===== config.mk =====
export PLATFORM = ihp-sg13g2
export DESIGN_NAME = adder16_slice_sched_flat
export DESIGN_NICKNAME = d
export VERILOG_FILES = /design/src/rtl/adder16_pkg.sv /design/src/rtl/adder16_slice_sched_if.sv /design/src/rtl/adder16_slice_unit.sv /design/src/rtl/adder16_slice_sched.sv /design/src/flat_wrapper.sv
export SDC_FILE = /design/constraint.sdc
export NUM_CORES = 1
export LEC_CHECK = 0
export ABC_AREA = 1
export BUFFER_PORTS_ARGS = -buffer_cell sg13g2_buf_2
export CAP_MARGIN = 10
export CORE_MARGIN = 24
export CORE_UTILIZATION = 49
export DETAILED_ROUTE_END_ITERATION = 7
export GPL_ROUTABILITY_DRIVEN = 0
export PLACE_DENSITY = 0.77
export SETUP_SLACK_MARGIN = 0.4
export SYNTH_ARGS = -nofsm -noshare
export SYNTH_HDL_FRONTEND = slang
export SYNTH_SLANG_ARGS = --single-unit

===== constraint.sdc =====
create_clock -name clk -period 1.2 [get_ports clk]
set_input_delay 0.24 -clock clk [delete_from_list [all_inputs] [get_ports clk]]
set_output_delay 0.24 -clock clk [all_outputs]
set_load 0.02 [all_outputs]

===== src/rtl/adder16_pkg.sv =====
// rtl/adder16_pkg.sv - shared types and defaults for the adder16 slice scheduler
package adder16_pkg;

  localparam int WIDTH_DEF   = 16;
  localparam int SLICE_W_DEF = 4;

  typedef enum logic [1:0] {
    ST_IDLE = 2'd0,
    ST_RUN  = 2'd1,
    ST_DONE = 2'd2
  } state_e;

  typedef struct packed {
    logic [SLICE_W_DEF-1:0] s;
    logic                   co;
  } slice_res_t;

endpackage


===== src/rtl/adder16_slice_sched_if.sv =====
// rtl/adder16_slice_sched_if.sv - request/response bundle of the slice scheduler
import adder16_pkg::*;

interface adder16_slice_sched_if #(
  parameter int WIDTH   = WIDTH_DEF,
  parameter int SLICE_W = SLICE_W_DEF
);
  localparam int NSLICE = WIDTH / SLICE_W;

  logic              in_valid;
  logic              in_ready;
  logic [WIDTH-1:0]  a;
  logic [WIDTH-1:0]  b;
  logic              cin;
  logic [NSLICE-1:0] approx_mask;
  logic              out_valid;
  logic              out_ready;
  logic [WIDTH-1:0]  sum;
  logic              cout;
  logic              busy;

  modport master (
    output in_valid, a, b, cin, approx_mask, out_ready,
    input  in_ready, out_valid, sum, cout, busy
  );

  modport slave (
    input  in_valid, a, b, cin, approx_mask, out_ready,
    output in_ready, out_valid, sum, cout, busy
  );

endinterface


===== src/rtl/adder16_slice_unit.sv =====
// rtl/adder16_slice_unit.sv - one shared adder slice, exact or OR-based approximate
// Swap point for BMF-approximated partitions; purely combinational.
module adder16_slice_unit #(
  parameter int SLICE_W = 4
) (
  input  logic [SLICE_W-1:0] as,
  input  logic [SLICE_W-1:0] bs,
  input  logic               ci,
  input  logic               approx,
  output logic [SLICE_W-1:0] s,
  output logic               co
);

  // Widened by one bit so the carry is taken before any truncation.
  logic [SLICE_W:0] exact;
  assign exact = {1'b0, as} + {1'b0, bs} + {{SLICE_W{1'b0}}, ci};

  always_comb begin
    s  = exact[SLICE_W-1:0];
    co = exact[SLICE_W];
    if (approx) begin
      s  = as | bs;
      co = as[SLICE_W-1] & bs[SLICE_W-1];
    end
  end

endmodule


===== src/rtl/adder16_slice_sched.sv =====
// rtl/adder16_slice_sched.sv - WIDTH-bit add sequenced LSB-first over one shared slice
// Outputs decode from the state register or come straight from flops.
module adder16_slice_sched
  import adder16_pkg::*;
#(
  parameter int WIDTH   = WIDTH_DEF,
  parameter int SLICE_W = SLICE_W_DEF
) (
  input  logic                 clk,
  input  logic                 rst_n,
  adder16_slice_sched_if.slave bus
);

  localparam int NSLICE = WIDTH / SLICE_W;
  localparam int IDX_W  = (NSLICE > 1) ? $clog2(NSLICE) : 1;

  localparam logic [1:0] IDLE = 2'(ST_IDLE);
  localparam logic [1:0] RUN  = 2'(ST_RUN);
  localparam logic [1:0] DONE = 2'(ST_DONE);

  localparam logic [IDX_W-1:0] LAST_IDX = IDX_W'(NSLICE - 1);

  logic [1:0]        state;
  logic [IDX_W-1:0]  idx;
  logic [WIDTH-1:0]  a_q;
  logic [WIDTH-1:0]  b_q;
  logic [NSLICE-1:0] mask_q;
  logic              carry;
  logic [WIDTH-1:0]  sum_q;
  logic              cout_q;

  logic [SLICE_W-1:0] as_k;
  logic [SLICE_W-1:0] bs_k;
  logic [SLICE_W-1:0] s_k;
  logic               co_k;
  logic               approx_k;

  assign as_k     = a_q[idx*SLICE_W +: SLICE_W];
  assign bs_k     = b_q[idx*SLICE_W +: SLICE_W];
  assign approx_k = mask_q[idx];

  adder16_slice_unit #(
    .SLICE_W (SLICE_W)
  ) u_slice (
    .as     (as_k),
    .bs     (bs_k),
    .ci     (carry),
    .approx (approx_k),
    .s      (s_k),
    .co     (co_k)
  );

  assign bus.in_ready  = (state == IDLE);
  assign bus.out_valid = (state == DONE);
  assign bus.busy      = (state != IDLE);
  assign bus.sum       = sum_q;
  assign bus.cout      = cout_q;

  always_ff @(posedge clk or negedge rst_n) begin
    if (!rst_n) begin
      state  <= IDLE;
      idx    <= '0;
      a_q    <= '0;
      b_q    <= '0;
      mask_q <= '0;
      carry  <= 1'b0;
      sum_q  <= '0;
      cout_q <= 1'b0;
    end else begin
      case (state)
        IDLE: begin
          if (bus.in_valid) begin
            a_q    <= bus.a;
            b_q    <= bus.b;
            mask_q <= bus.approx_mask;
            carry  <= bus.cin;
            sum_q  <= '0;
            idx    <= '0;
            state  <= RUN;
          end
        end
        RUN: begin
          sum_q[idx*SLICE_W +: SLICE_W] <= s_k;
          carry <= co_k;
          if (idx == LAST_IDX) begin
            idx    <= '0;
            cout_q <= co_k;
            state  <= DONE;
          end else begin
            idx <= idx + 1'b1;
          end
        end
        DONE: begin
          if (bus.out_ready) begin
            state <= IDLE;
          end
        end
        default: state <= IDLE;
      endcase
    end
  end

endmodule


===== src/flat_wrapper.sv =====
// flat-port wrapper written by rule: the top's interface ports become plain ports
module adder16_slice_sched_flat import adder16_pkg::*;
#(
  parameter int WIDTH   = WIDTH_DEF,
  parameter int SLICE_W = SLICE_W_DEF
)
  (clk, rst_n, bus_in_valid, bus_a, bus_b, bus_cin, bus_approx_mask, bus_out_ready, bus_in_ready, bus_out_valid, bus_sum, bus_cout, bus_busy);
  adder16_slice_sched_if #(.WIDTH(WIDTH), .SLICE_W(SLICE_W)) bus_i ();
  input  logic clk;
  input  logic rst_n;
  input wire logic [$bits(bus_i.in_valid)-1:0] bus_in_valid;
  input wire logic [$bits(bus_i.a)-1:0] bus_a;
  input wire logic [$bits(bus_i.b)-1:0] bus_b;
  input wire logic [$bits(bus_i.cin)-1:0] bus_cin;
  input wire logic [$bits(bus_i.approx_mask)-1:0] bus_approx_mask;
  input wire logic [$bits(bus_i.out_ready)-1:0] bus_out_ready;
  output wire logic [$bits(bus_i.in_ready)-1:0] bus_in_ready;
  output wire logic [$bits(bus_i.out_valid)-1:0] bus_out_valid;
  output wire logic [$bits(bus_i.sum)-1:0] bus_sum;
  output wire logic [$bits(bus_i.cout)-1:0] bus_cout;
  output wire logic [$bits(bus_i.busy)-1:0] bus_busy;
  assign bus_i.in_valid = bus_in_valid;
  assign bus_i.a = bus_a;
  assign bus_i.b = bus_b;
  assign bus_i.cin = bus_cin;
  assign bus_i.approx_mask = bus_approx_mask;
  assign bus_i.out_ready = bus_out_ready;
  assign bus_in_ready = bus_i.in_ready;
  assign bus_out_valid = bus_i.out_valid;
  assign bus_sum = bus_i.sum;
  assign bus_cout = bus_i.cout;
  assign bus_busy = bus_i.busy;
  adder16_slice_sched #(.WIDTH(WIDTH), .SLICE_W(SLICE_W)) u_core (.clk(clk), .rst_n(rst_n), .bus(bus_i));
endmodule

# ---- Word-level counts from Yosys, hierarchy flattened
# Index checks and enable logic that the tools add are counted.
dict set report word_totals {
  elab_cells 48
  mem_bits_rw 0
  memories 0
  latch_bits 0
  output_inout_bits 20
  ff_bits 58
  mem_bits_ro 0
}
dict set report classes {
  n_reduce_logical 7
  addsub 4
  n_eq_ne 6
  n_lt_le_gt_ge 1
  multipliers 0
  div_mod_pow 0
  shifts 4
  bitwise 2
  mux 16
}
# operator n
set op_table {}
lappend op_table {{negation 4 -> 34 bit} 1}
lappend op_table {{variable shift 4 x 34 -> 16 bit (first input constant)} 1}
lappend op_table {{variable part select 4 x 34 -> 16 bit} 1}
lappend op_table {{case mux 16 bit (2 select lines)} 1}
lappend op_table {{variable part select 16 x 5 -> 4 bit} 2}
lappend op_table {{bitwise mux 16 bit} 1}
lappend op_table {{two-way mux 16 bit} 1}
lappend op_table {{two-way mux 2 bit} 5}
lappend op_table {{case mux 2 bit (3 select lines)} 1}
lappend op_table {{AND reduction 2 bit} 3}
lappend op_table {{adder 4 x 4 -> 5 bit} 1}
lappend op_table {{adder 5 x 1 -> 5 bit} 1}
lappend op_table {{== test 2 bit (second input constant)} 2}
lappend op_table {{two-way mux 4 bit} 1}
lappend op_table {{inequality test 2 bit (second input constant)} 2}
lappend op_table {{bitwise OR 4 bit} 1}
lappend op_table {{case mux 2 bit (2 select lines)} 1}
lappend op_table {{nonzero test 2 bit} 2}
lappend op_table {{< comparator 2 x 3 -> 1 bit (second input constant)} 1}
lappend op_table {{two-way mux 1 bit} 3}
lappend op_table {{AND reduction 3 bit} 1}
lappend op_table {{adder 2 x 1 -> 2 bit (second input constant)} 1}
lappend op_table {{binary-select mux 1 bit (select 2 bit)} 1}
lappend op_table {{== test 2 x 1 -> 1 bit (second input constant)} 1}
lappend op_table {{other kinds (4)} 4}

# ---- Depth between registers and ports, before layout
# Gate-level depths: netlist of run 1.
dict set report depth {
  depth_word 7
  mapped_depth 16
  ltp_nobuf 15
}

# ---- Hierarchy
# A second synthesis of run 1 with hierarchy kept.
dict set report hier_totals {
  hier_cells 250
  area_unflattened_um2 4896.7
}
# mod area_each_um2 instances cells_each
set by_module_without_submodules {}
lappend by_module_without_submodules {adder16_slice_sched 4608.2 1 217}
lappend by_module_without_submodules {adder16_slice_unit 288.5 1 33}

# ---- Worst setup path after synthesis of run 1
# Ideal clock, no wire load.
dict set report synth_path {
  path_type {register to register}
  from {register u_core.idx[0]}
  to {register u_core.sum_q[11], in the netlist u_core.bus.sum[11]}
  required_ns 1.083
  setup_time_ns 0.117
  path_stages_with_launch 15
  n_path_buf 1
  setup_slack_ns -0.129
  arrival_ns 1.212
  cell_sequence {dfrbpq_1 buf_16 nor2_2 nand2_1 o21ai_1 nor2_1 nand2_2 nand2_2 o21ai_1 nand2_1 nand2_2 nand2_2 xor2_1 nand2_1 nand2_1}
}
dict set report synth_via {
  elab_chain_len 7
}
# element line_no
set synth_rtl {}
lappend synth_rtl {{from (decl)} adder16_slice_sched.sv:24} ;# logic [IDX_W-1:0] idx;
lappend synth_rtl {{from (signal assigned)} adder16_slice_sched.sv:90} ;# idx <= idx + 1'b1;
lappend synth_rtl {{variable part select 16 x 5 -> 4 bit (on tied branches)} {adder16_slice_sched.sv:38, adder16_slice_sched.sv:39}}
lappend synth_rtl {{adder 4 x 4 -> 5 bit} adder16_slice_unit.sv:16} ;# assign exact = {1'b0, as} + {1'b0, bs} + {{SLICE_W{1'b0}}, ci};
lappend synth_rtl {{adder 5 x 1 -> 5 bit} adder16_slice_unit.sv:16}
lappend synth_rtl {{two-way mux 4 bit} adder16_slice_unit.sv:21} ;# if (approx) begin
lappend synth_rtl {{variable part select 4 x 34 -> 16 bit} adder16_slice_sched.sv:83} ;# sum_q[idx*SLICE_W +: SLICE_W] <= s_k;
lappend synth_rtl {{bitwise mux 16 bit *} adder16_slice_sched.sv:83}
lappend synth_rtl {{case mux 16 bit (2 select lines) *} adder16_slice_sched.sv:70} ;# case (state)
lappend synth_rtl {{to (signal, indexed assignment)} adder16_slice_sched.sv:83}
lappend synth_rtl {{to (decl)} adder16_slice_sched.sv:29} ;# logic [WIDTH-1:0] sum_q;
# Mark *: on every way between the ends. The rest lies on a longest branch, timed or not. The select of a mux whose other input is x is not followed.
# A chain may end at the register's enable or synchronous reset.

# ---- Worst setup path in the final report of run 1
dict set report layout_path {
  from {register u_core.idx[1]}
  to {register u_core.sum_q[6], in the netlist u_core.bus.sum[6]}
}
# The elaborated chain is that of the path after synthesis.

==> results of run 1 <==
## cell type report
type                            instances  area (um2)  area share, %
Multi-Input combinational cell        187        1980           26.2
Inverter                               26         176           2.32
Timing Repair Buffer                  167        2050           27.1
Clock inverter                          6        32.7          0.431
Clock buffer                           26         457           6.03
Sequential cell                        58        2880           38.0
## critical path, cell delays in order, from the launching register on
cell and delay, ns:
dfrbpq_2 0.23, buf_1 0.11, nor2_2 0.06, nand2_1 0.05
nand2_2 0.06, nor2_2 0.09, inv_2 0.04, nand2_2 0.04
nand2_2 0.05, o21ai_1 0.15, buf_2 0.13, or2_1 0.07
a22oi_1 0.06, buf_4 0.10, o21ai_1 0.10
## worst paths after layout
path	from	end	slack (ns)	depth (start not counted)
worst max-delay path	u_core.idx[1]$_DFFE_PN0P_	u_core.bus.sum[6]$_DFFE_PN0P_	-0.29	14
max in group asynchronous	rst_n	u_core.bus.sum[15]$_DFFE_PN0P_	0.68	2
worst min register to register	u_core.b_q[3]$_DFFE_PN0P_	u_core.b_q[3]$_DFFE_PN0P_	0.31	2
worst min-delay path	bus_b[3]	u_core.b_q[3]$_DFFE_PN0P_	0.07	3
worst max register to register	u_core.idx[1]$_DFFE_PN0P_	u_core.bus.sum[6]$_DFFE_PN0P_	-0.29	14
min in group asynchronous	rst_n	u_core.a_q[9]$_DFFE_PN0P_	0.16	1
## logic make-up after synthesis
family	Yosys count	share of synthesized area (%)
buf+inv	33	5.05
simple gates	110	17.3
mux	30	11.0
xor+xnor	3	0.878
flops	58	57.3
compound gates	44	8.48
## flip-flops by register name (all words and copies together) (netlist names)
name,cells
u_core.bus.sum,16
u_core.idx,2
u_core.bus.cout,1
u_core.a_q,16
u_core.carry,1
u_core.state,2
u_core.b_q,16
u_core.mask_q,4
## through the flow
step / instance area, um2 / setup WS (ns)
3_5_place_dp: 5890 / -0.286
2_1_floorplan: 5180 / -0.0978
4_1_cts: 7360 / -0.210
5_1_grt: 7580 / -0.383
6_report: 7580 / -0.287
3_3_place_gp: 5890 / -0.179
## power by group
| part | total (mW) | switching (mW) | internal, mW |
|---|---|---|---|
| clock network | 1.69 | 0.591 | 1.10 |
| registers | 4.28 | 0.380 | 3.90 |
| logic | 5.04 | 2.36 | 2.68 |
## synth_stat cells (all sizes together)
| master | number |
|---|---|
| a21oi | 7 |
| a221oi | 1 |
| a22oi | 6 |
| and2 | 2 |
| buf | 7 |
| dfrbpq | 58 |
| inv | 26 |
| mux2 | 30 |
| nand2 | 70 |
| nand2b | 2 |
| nand3 | 8 |
| nor2 | 24 |
| nor2b | 2 |
| o21ai | 30 |
| or2 | 2 |
| xnor2 | 2 |
| xor2 | 1 |
## metal layers
layer / vias up / GRT usage [%] / part of all wire [%]
Metal3: 71 / 11.4 / 42
Metal5: - / 0 / 0.19
Metal4: 2 / 0 / 4.1
Metal2: 1171 / 18.6 / 54
Metal1: 1337 / - / -
## timing repair
action,4_1_cts,5_1_grt
gates cloned,0,0
hold buffers,0,0
resized for setup,84,22
setup endpoints to repair,72,76
hold endpoints to repair,0,0
pin swaps,14,19
setup buffers,39,16
==> flow_metrics.env, run 1 <==
export IMPL_status="finished with violations"
export IMPL_violations="max-fanout violations, negative setup slack"
export IMPL_drt_pass1_iter_count=4
export IMPL_metal4_length_um=480
export IMPL_synth_top_area_share_pct=57.3
export IMPL_drcViolationCount=0
export IMPL_route_metal3_wl_um=4870
export IMPL_drt_metal2_wl_um=6200
export IMPL_viasPerCell=5.49
export IMPL_routedWlPerCell_um=24.6
export IMPL_hold_slack_ns=0.0722
export IMPL_powerDensity_mw_per_mm2=1450
export IMPL_portBuffers=60
export IMPL_rsz0062_at_grt="true"
export IMPL_vias=2581
export IMPL_path_max_fanout=6
export IMPL_timing_final_ws_setup_ns=-0.287
export IMPL_ys_ff_latch=58
export IMPL_clockBufferDepth=2
export IMPL_post_route_min_period_ns=1.49
export IMPL_diodes=0
export IMPL_fmax_mhz=672
export IMPL_dieHeight_um=149
export IMPL_area_delta_synth_final_pct=52.9
export IMPL_synth_fp_nets=319
export IMPL_n_fill_cell=369
export IMPL_placed_cells=383
export IMPL_clkTransAtPathRegs_ns=0.03
export IMPL_grt_overflow=0
export IMPL_ys_seq_area_share_pct=57.3
export IMPL_drive_above_1_share_pct=37.9
export IMPL_nets=498
export IMPL_routed_wl_um=11600
export IMPL_cts_sinks=58
export IMPL_critPathKind="flop to flop"
export IMPL_drt_iter0_markers=207
export IMPL_grt_pass1_wl_um=17600
export IMPL_finalSetupTns_ns=-3.77
export IMPL_worstPathArrival_ns=1.67
export IMPL_slew_violations=0
export IMPL_critPathCaptureType="flop"
export IMPL_critPathLaunchType="flop"
export IMPL_layout_common_cells="86 x buf_1, 54 x buf_2, 46 x nand2_1"
export IMPL_final_common_cell="buf_1"
export IMPL_final_hold_violation_count=0
export IMPL_htreeDepth=4
export IMPL_std_cell_rows=25
export IMPL_io_pins=61
export IMPL_layout_worst_path_cycle_share_pct=124
export IMPL_core_area_mm2=0.00948
export IMPL_hp_class="input pin to flop"
export IMPL_clock_root_buffer="buf_4"
export IMPL_final_core_util_pct=80.0
export IMPL_synth_area_leaders="dfrbpq_1 57%, mux2_1 11%, nand2_1 9.4%, o21ai_1 5.5%, nor2_1 3.1%"
export IMPL_stdcell_count=470
export IMPL_ir_drop_mv=13.3
export IMPL_grt_pass1_vias=2652
export IMPL_n_tap_cell=0
export IMPL_power_total_mw=11.0
export IMPL_drv_fanout=1
export IMPL_grt_use_total_pct=7.29
export IMPL_die_w_um=149
export IMPL_tightest_slew_ns=0.281
export IMPL_syn_area_mm2=0.00496
export IMPL_ys_types=23
export IMPL_die_area_mm2=0.0221
export IMPL_crit_required_ns=1.38
export IMPL_synthCells=278
export IMPL_p_leak_nw=197
export IMPL_ant_nets=0
export IMPL_yosysWarnings=1
export IMPL_hpwlAfterDp_um=7770
export IMPL_clk_latency_ns=0.33
export IMPL_cts_tree="done"
export IMPL_relSlewSlack_pct=88.8
export IMPL_numCtsBuffers=17
export IMPL_cap_viol_max_count=0
export IMPL_syn_avg_cell_area_um2=17.8
export IMPL_start_util_pct=52.3
export IMPL_worst_clock_skew_ns=0.00583
export IMPL_grt_max_degree=17
export IMPL_grt_antenna_before_repair=0
export IMPL_synth_area_leader_cell="dfrbpq_1"
export IMPL_setup_violations=18
Note: power is estimated with default switching activity, not from simulation.
==> inputs of run 2 (changes only) <==
==> constraint.sdc (replaced) <==
create_clock -name clk -period 1.2 [get_ports clk]
set_input_delay 0.12 -clock clk [delete_from_list [all_inputs] [get_ports clk]]
set_output_delay 0.12 -clock clk [all_outputs]
set_load 0.02 [all_outputs]
==> flow_metrics.env, run 2 (synthesized netlist as in run 1, its figures left out) <==
export IMPL_pre_cts_slack_ns=-0.240
export IMPL_critPathBufInv=3
export IMPL_cpMostUsedCell="nand2_2"
export IMPL_drcViolationCount=0
export IMPL_slowest_stage="dfrbpq_2"
export IMPL_start_util_pct=52.3
export IMPL_drt_metal2_wl_um=6890
export IMPL_area_delta_synth_final_pct=56.2
export IMPL_final_common_cell="buf_2"
export IMPL_drive_above_1_share_pct=33.8
export IMPL_htreeDepth=4
export IMPL_final_hold_violation_count=0
export IMPL_vias=2611
export IMPL_timing_final_ws_setup_ns=-0.307
export IMPL_p_leak_nw=195
export IMPL_stdcell_count=477
export IMPL_layout_common_cells="64 x buf_2, 58 x buf_1, 50 x dfrbpq_1"
export IMPL_placed_cells=376
export IMPL_routed_wl_um=12500
export IMPL_rr_worst_depth=13
export IMPL_path_max_fanout=5
export IMPL_rrSetupSlack_ns=-0.31
export IMPL_grt_pass1_vias=2546
export IMPL_critPathCaptureType="flop"
export IMPL_reg2reg_to="u_core.bus.sum[6]$_DFFE_PN0P_"
export IMPL_drv_fanout=1
export IMPL_worstPathArrival_ns=1.71
export IMPL_clock_root_buffer="buf_4"
export IMPL_slew_violations=0
export IMPL_die_w_um=149
export IMPL_numCtsBuffers=17
export IMPL_setup_violations=18
export IMPL_crit_required_ns=1.40
export IMPL_std_cell_rows=25
export IMPL_io_pins=61
export IMPL_hpwlAfterDp_um=7430
export IMPL_clk_latency_ns=0.33
export IMPL_ir_drop_mv=18.7
export IMPL_fmax_mhz=664
export IMPL_grt_overflow=0
export IMPL_route_metal3_wl_um=5000
export IMPL_status="finished with violations"
export IMPL_drt_pass1_iter_count=4
export IMPL_grt_antenna_before_repair=0
export IMPL_final_core_util_pct=81.7
export IMPL_cts_sinks=58
export IMPL_clockBufferDepth=2
export IMPL_dieHeight_um=149
export IMPL_die_area_mm2=0.0221
export IMPL_grt_pass1_wl_um=18200
export IMPL_viasPerCell=5.47
export IMPL_n_tap_cell=0
export IMPL_relSlewSlack_pct=90.9
export IMPL_hp_class="input pin to asynchronous set/reset pin"
export IMPL_worst_clock_skew_ns=0.00545
export IMPL_core_area_mm2=0.00948
export IMPL_diodes=0
export IMPL_r2r_start="u_core.idx[1]$_DFFE_PN0P_"
export IMPL_cap_viol_max_count=0
export IMPL_drt_iter0_markers=164
export IMPL_critPathKind="flop to flop"
export IMPL_cts_tree="done"
export IMPL_routedWlPerCell_um=26.3
export IMPL_violations="max-fanout violations, negative setup slack"
export IMPL_portBuffers=60
export IMPL_clkTransAtPathRegs_ns=0.03
export IMPL_powerDensity_mw_per_mm2=1390
export IMPL_cpLargestDelayFamily="simple AND/OR/NAND/NOR gates"
export IMPL_layout_worst_path_cycle_share_pct=126
export IMPL_nets=505
export IMPL_metal4_length_um=623
export IMPL_grt_use_total_pct=7.75
export IMPL_ant_nets=0
export IMPL_post_route_min_period_ns=1.51
export IMPL_tightest_slew_ns=0.227
export IMPL_cp_cell_sequence="nor2_2 > buf_2 > nand2_2 > nand2_2 > nor2_2 > nand2_2 > a21oi_2 > o21ai_1 > buf_1 > or2_1 > a22oi_1 > buf_4 > o21ai_1"
export IMPL_critPathLaunchType="flop"
export IMPL_slowest_delay_ns=0.23
export IMPL_rsz0062_at_grt="true"
export IMPL_grt_max_degree=17
[run 2: changes by cell type in the layout (fill, tap and decap cells not counted), moves of 10 or more]
| cell | change |
|---|---|
| buf_1 | -28 |
| buf_2 | +10 |
| buf_8 | -14 |
| dfrbpq_1 | +13 |
| dfrbpq_2 | -13 |
| dlygate4sd3_1 | +38 |
[run 2: worst max path at each step]
| stage | from | end | depth (start not counted) |
|---|---|---|---|
| final | u_core.idx[1]$_DFFE_PN0P_ | u_core.bus.sum[6]$_DFFE_PN0P_ | 13 |
| after global routing | u_core.idx[1]$_DFFE_PN0P_ | u_core.bus.sum[11]$_DFFE_PN0P_ | 14 |
| after CTS | u_core.idx[0]$_DFFE_PN0P_ | u_core.bus.sum[6]$_DFFE_PN0P_ | 12 |
| after detailed placement | u_core.idx[1]$_DFFE_PN0P_ | u_core.bus.sum[15]$_DFFE_PN0P_ | 15 |
| after global placement | u_core.idx[1]$_DFFE_PN0P_ | u_core.bus.sum[7]$_DFFE_PN0P_ | 16 |
| after floorplan | u_core.idx[0]$_DFFE_PN0P_ | u_core.bus.sum[15]$_DFFE_PN0P_ | 14 |
[run 2: final cells by class]
type | count | area [um2]
Clock inverter | 6 | 32.7
Multi-Input combinational cell | 187 | 1980
Sequential cell | 58 | 2860
Inverter | 26 | 176
Timing Repair Buffer | 174 | 2250
Fill cell | 323 | 1730
Clock buffer | 26 | 457
[run 2: per-stage QoR]
stage	total power [mW]	instance area, um2	setup TNS, ns	hold slack [ns]
final	10.7	7750	-4.31	0.0543
after global routing	11.4	7750	-6.26	0.0466
after CTS	10.3	7520	-2.49	0.0406
after detailed placement	7.63	5830	-3.55	0.282
after global placement	7.56	5830	-2.56	0.276
after floorplan	6.69	5180	-0.576	0.213
[run 2: what timing repair did]
item	CTS	global route
hold endpoints to repair	38	0
setup endpoints to repair	59	63
hold buffers	38	0
pin swaps	14	9
gates resized for setup	48	24
setup buffers	22	9
[run 2: per-layer routing]
layer | share of wire (%) | GRT usage, %
Metal4 | 5.0 | 0.230
Metal3 | 40 | 11.7
Metal2 | 55 | 20.1
Metal5 | 0.20 | 0
[run 2: power breakdown]
| part | switching (mW) | internal (mW) |
|---|---|---|
| logic | 2.30 | 2.50 |
| clock network | 0.586 | 1.10 |
| registers | 0.378 | 3.87 |
==> inputs of run 3 (changes only) <==
--- a/config.mk
+++ b/config.mk
@@ -14,6 +14,7 @@
 export GPL_ROUTABILITY_DRIVEN = 0
 export PLACE_DENSITY = 0.77
 export SETUP_SLACK_MARGIN = 0.4
+export SKIP_CTS_REPAIR_TIMING = 1
 export SYNTH_ARGS = -nofsm -noshare
 export SYNTH_HDL_FRONTEND = slang
 export SYNTH_SLANG_ARGS = --single-unit
==> flow_metrics.env, run 3 (synthesized netlist as in run 1, its figures left out) <==
export IMPL_critPathKind="flop to flop"
export IMPL_place_area_mm2=0.00583
export IMPL_grt_pass1_wl_um=14400
export IMPL_drt_iter0_markers=297
export IMPL_portBuffers=60
export IMPL_p_leak_nw=200
export IMPL_die_w_um=149
export IMPL_area_delta_synth_final_pct=56.5
export IMPL_final_core_util_pct=81.9
export IMPL_htreeDepth=4
export IMPL_cts_sinks=58
export IMPL_core_area_mm2=0.00948
export IMPL_cts_tree="done"
export IMPL_grt_antenna_before_repair=0
export IMPL_hold_slack_ns=0.0520
export IMPL_diodes=0
export IMPL_numCtsBuffers=17
export IMPL_post_route_min_period_ns=1.52
export IMPL_p_comb_share_pct=44.5
export IMPL_pre_cts_slack_ns=-0.240
export IMPL_path_max_fanout=5
export IMPL_die_area_mm2=0.0221
export IMPL_violations="max-fanout violations, negative setup slack"
export IMPL_clk_latency_ns=0.33
export IMPL_critPathLaunchType="flop"
export IMPL_relSlewSlack_pct=90.7
export IMPL_status="finished with violations"
export IMPL_routed_wl_um=12500
export IMPL_start_util_pct=52.3
export IMPL_grt_use_total_pct=6.07
export IMPL_final_area_mm2=0.00776
export IMPL_worstPathArrival_ns=1.73
export IMPL_std_cell_rows=25
export IMPL_fmax_mhz=657
export IMPL_ir_drop_mv=16.1
export IMPL_metal4_length_um=975
export IMPL_placed_cells=376
export IMPL_p_clk_share_pct=15.9
export IMPL_powerDensity_mw_per_mm2=1390
export IMPL_drcViolationCount=0
export IMPL_n_tap_cell=0
export IMPL_grt_overflow=0
export IMPL_regArea_mm2=0.00286
export IMPL_internal_power_mw=7.49
export IMPL_viasPerCell=5.68
export IMPL_stdcell_count=469
export IMPL_multiInputGateArea_mm2=0.00198
export IMPL_layout_common_cells="61 x buf_2, 50 x dfrbpq_1, 48 x buf_1"
export IMPL_grt_pass1_vias=2253
export IMPL_slew_violations=0
export IMPL_hp_class="input pin to flop"
export IMPL_final_common_cell="buf_2"
export IMPL_ant_nets=0
export IMPL_power_total_mw=10.8
export IMPL_timing_final_ws_setup_ns=-0.323
export IMPL_nets=497
export IMPL_io_pins=61
export IMPL_dieHeight_um=149
export IMPL_cap_viol_max_count=0
export IMPL_rsz0062_at_grt="true"
export IMPL_drive_above_1_share_pct=35.0
export IMPL_hpwlAfterDp_um=7430
export IMPL_crit_required_ns=1.41
export IMPL_route_metal3_wl_um=5050
export IMPL_clock_root_buffer="buf_4"
export IMPL_switching_share_pct=30.4
export IMPL_final_hold_violation_count=0
export IMPL_rr_worst_depth=13
export IMPL_layout_worst_path_cycle_share_pct=127
export IMPL_whs_path_depth=5
export IMPL_grt_max_degree=17
export IMPL_drt_pass1_iter_count=4
export IMPL_critPathCaptureType="flop"
export IMPL_worst_clock_skew_ns=0.00973
export IMPL_seqPwrFrac_pct=39.5
export IMPL_clockBufferDepth=2
export IMPL_tightest_slew_ns=0.234
export IMPL_finalSetupTns_ns=-3.86
export IMPL_drv_fanout=1
export IMPL_clkTransAtPathRegs_ns=0.03
export IMPL_n_fill_cell=310
export IMPL_vias=2663
export IMPL_drt_metal2_wl_um=6450
export IMPL_setup_violations=18
export IMPL_routedWlPerCell_um=26.7
export IMPL_switching_power_mw=3.27
==> run 3: worst max-delay path, stage by stage, from the launching register on <==
cell and delay (ns):
dfrbpq_2 0.23, inv_2 0.08, nor2_2 0.12, buf_1 0.10
buf_1 0.07, a22oi_1 0.06, inv_1 0.04, a221oi_1 0.04
inv_1 0.10, nand2_1 0.12, o21ai_1 0.13, xor2_1 0.19
nand2_1 0.08, nand2_1 0.03
==> run 3: per-layer routing <==
metal   global-route usage [%]  up-vias  share of wire (%)
Metal4                       0        5                7.8
Metal2                    13.9     1187                 52
Metal1                       -     1335                  -
Metal5                       0        -               0.34
Metal3                    10.7      136                 40
==> run 3: layout make-up <==
| type | instances | area share [%] |
|---|---|---|
| Inverter | 26 | 2.10 |
| Clock inverter | 6 | 0.421 |
| Clock buffer | 26 | 5.89 |
| Timing Repair Buffer | 166 | 29.3 |
| Multi-Input combinational cell | 187 | 25.5 |
| Sequential cell | 58 | 36.8 |
==> run 3: path summary, 6_finish.rpt <==
path                                                from                             end  slack [ns]
max in group asynchronous                          rst_n       u_core.a_q[0]$_DFFE_PN0P_        0.70
min in group asynchronous                          rst_n   u_core.bus.sum[4]$_DFFE_PN0P_        0.07
setup reg to reg               u_core.idx[1]$_DFFE_PN0P_  u_core.bus.sum[11]$_DFFE_PN0P_       -0.32
hold reg to reg            u_core.bus.sum[0]$_DFFE_PN0P_   u_core.bus.sum[0]$_DFFE_PN0P_        0.29
hold / removal                                   bus_cin        u_core.carry$_DFFE_PN0P_        0.05
setup / recovery               u_core.idx[1]$_DFFE_PN0P_  u_core.bus.sum[11]$_DFFE_PN0P_       -0.32
==> run 3: power by group through the flow <==
| stage | clock (mW) | sequential, mW | combinational (mW) |
|---|---|---|---|
| floorplan | 0 | 4.19 | 2.50 |
| global placement | 0 | 4.20 | 3.36 |
| detailed placement | 0 | 4.22 | 3.42 |
| CTS | 1.71 | 4.20 | 3.44 |
| global route | 1.85 | 4.33 | 5.22 |
| finish | 1.71 | 4.25 | 4.79 |
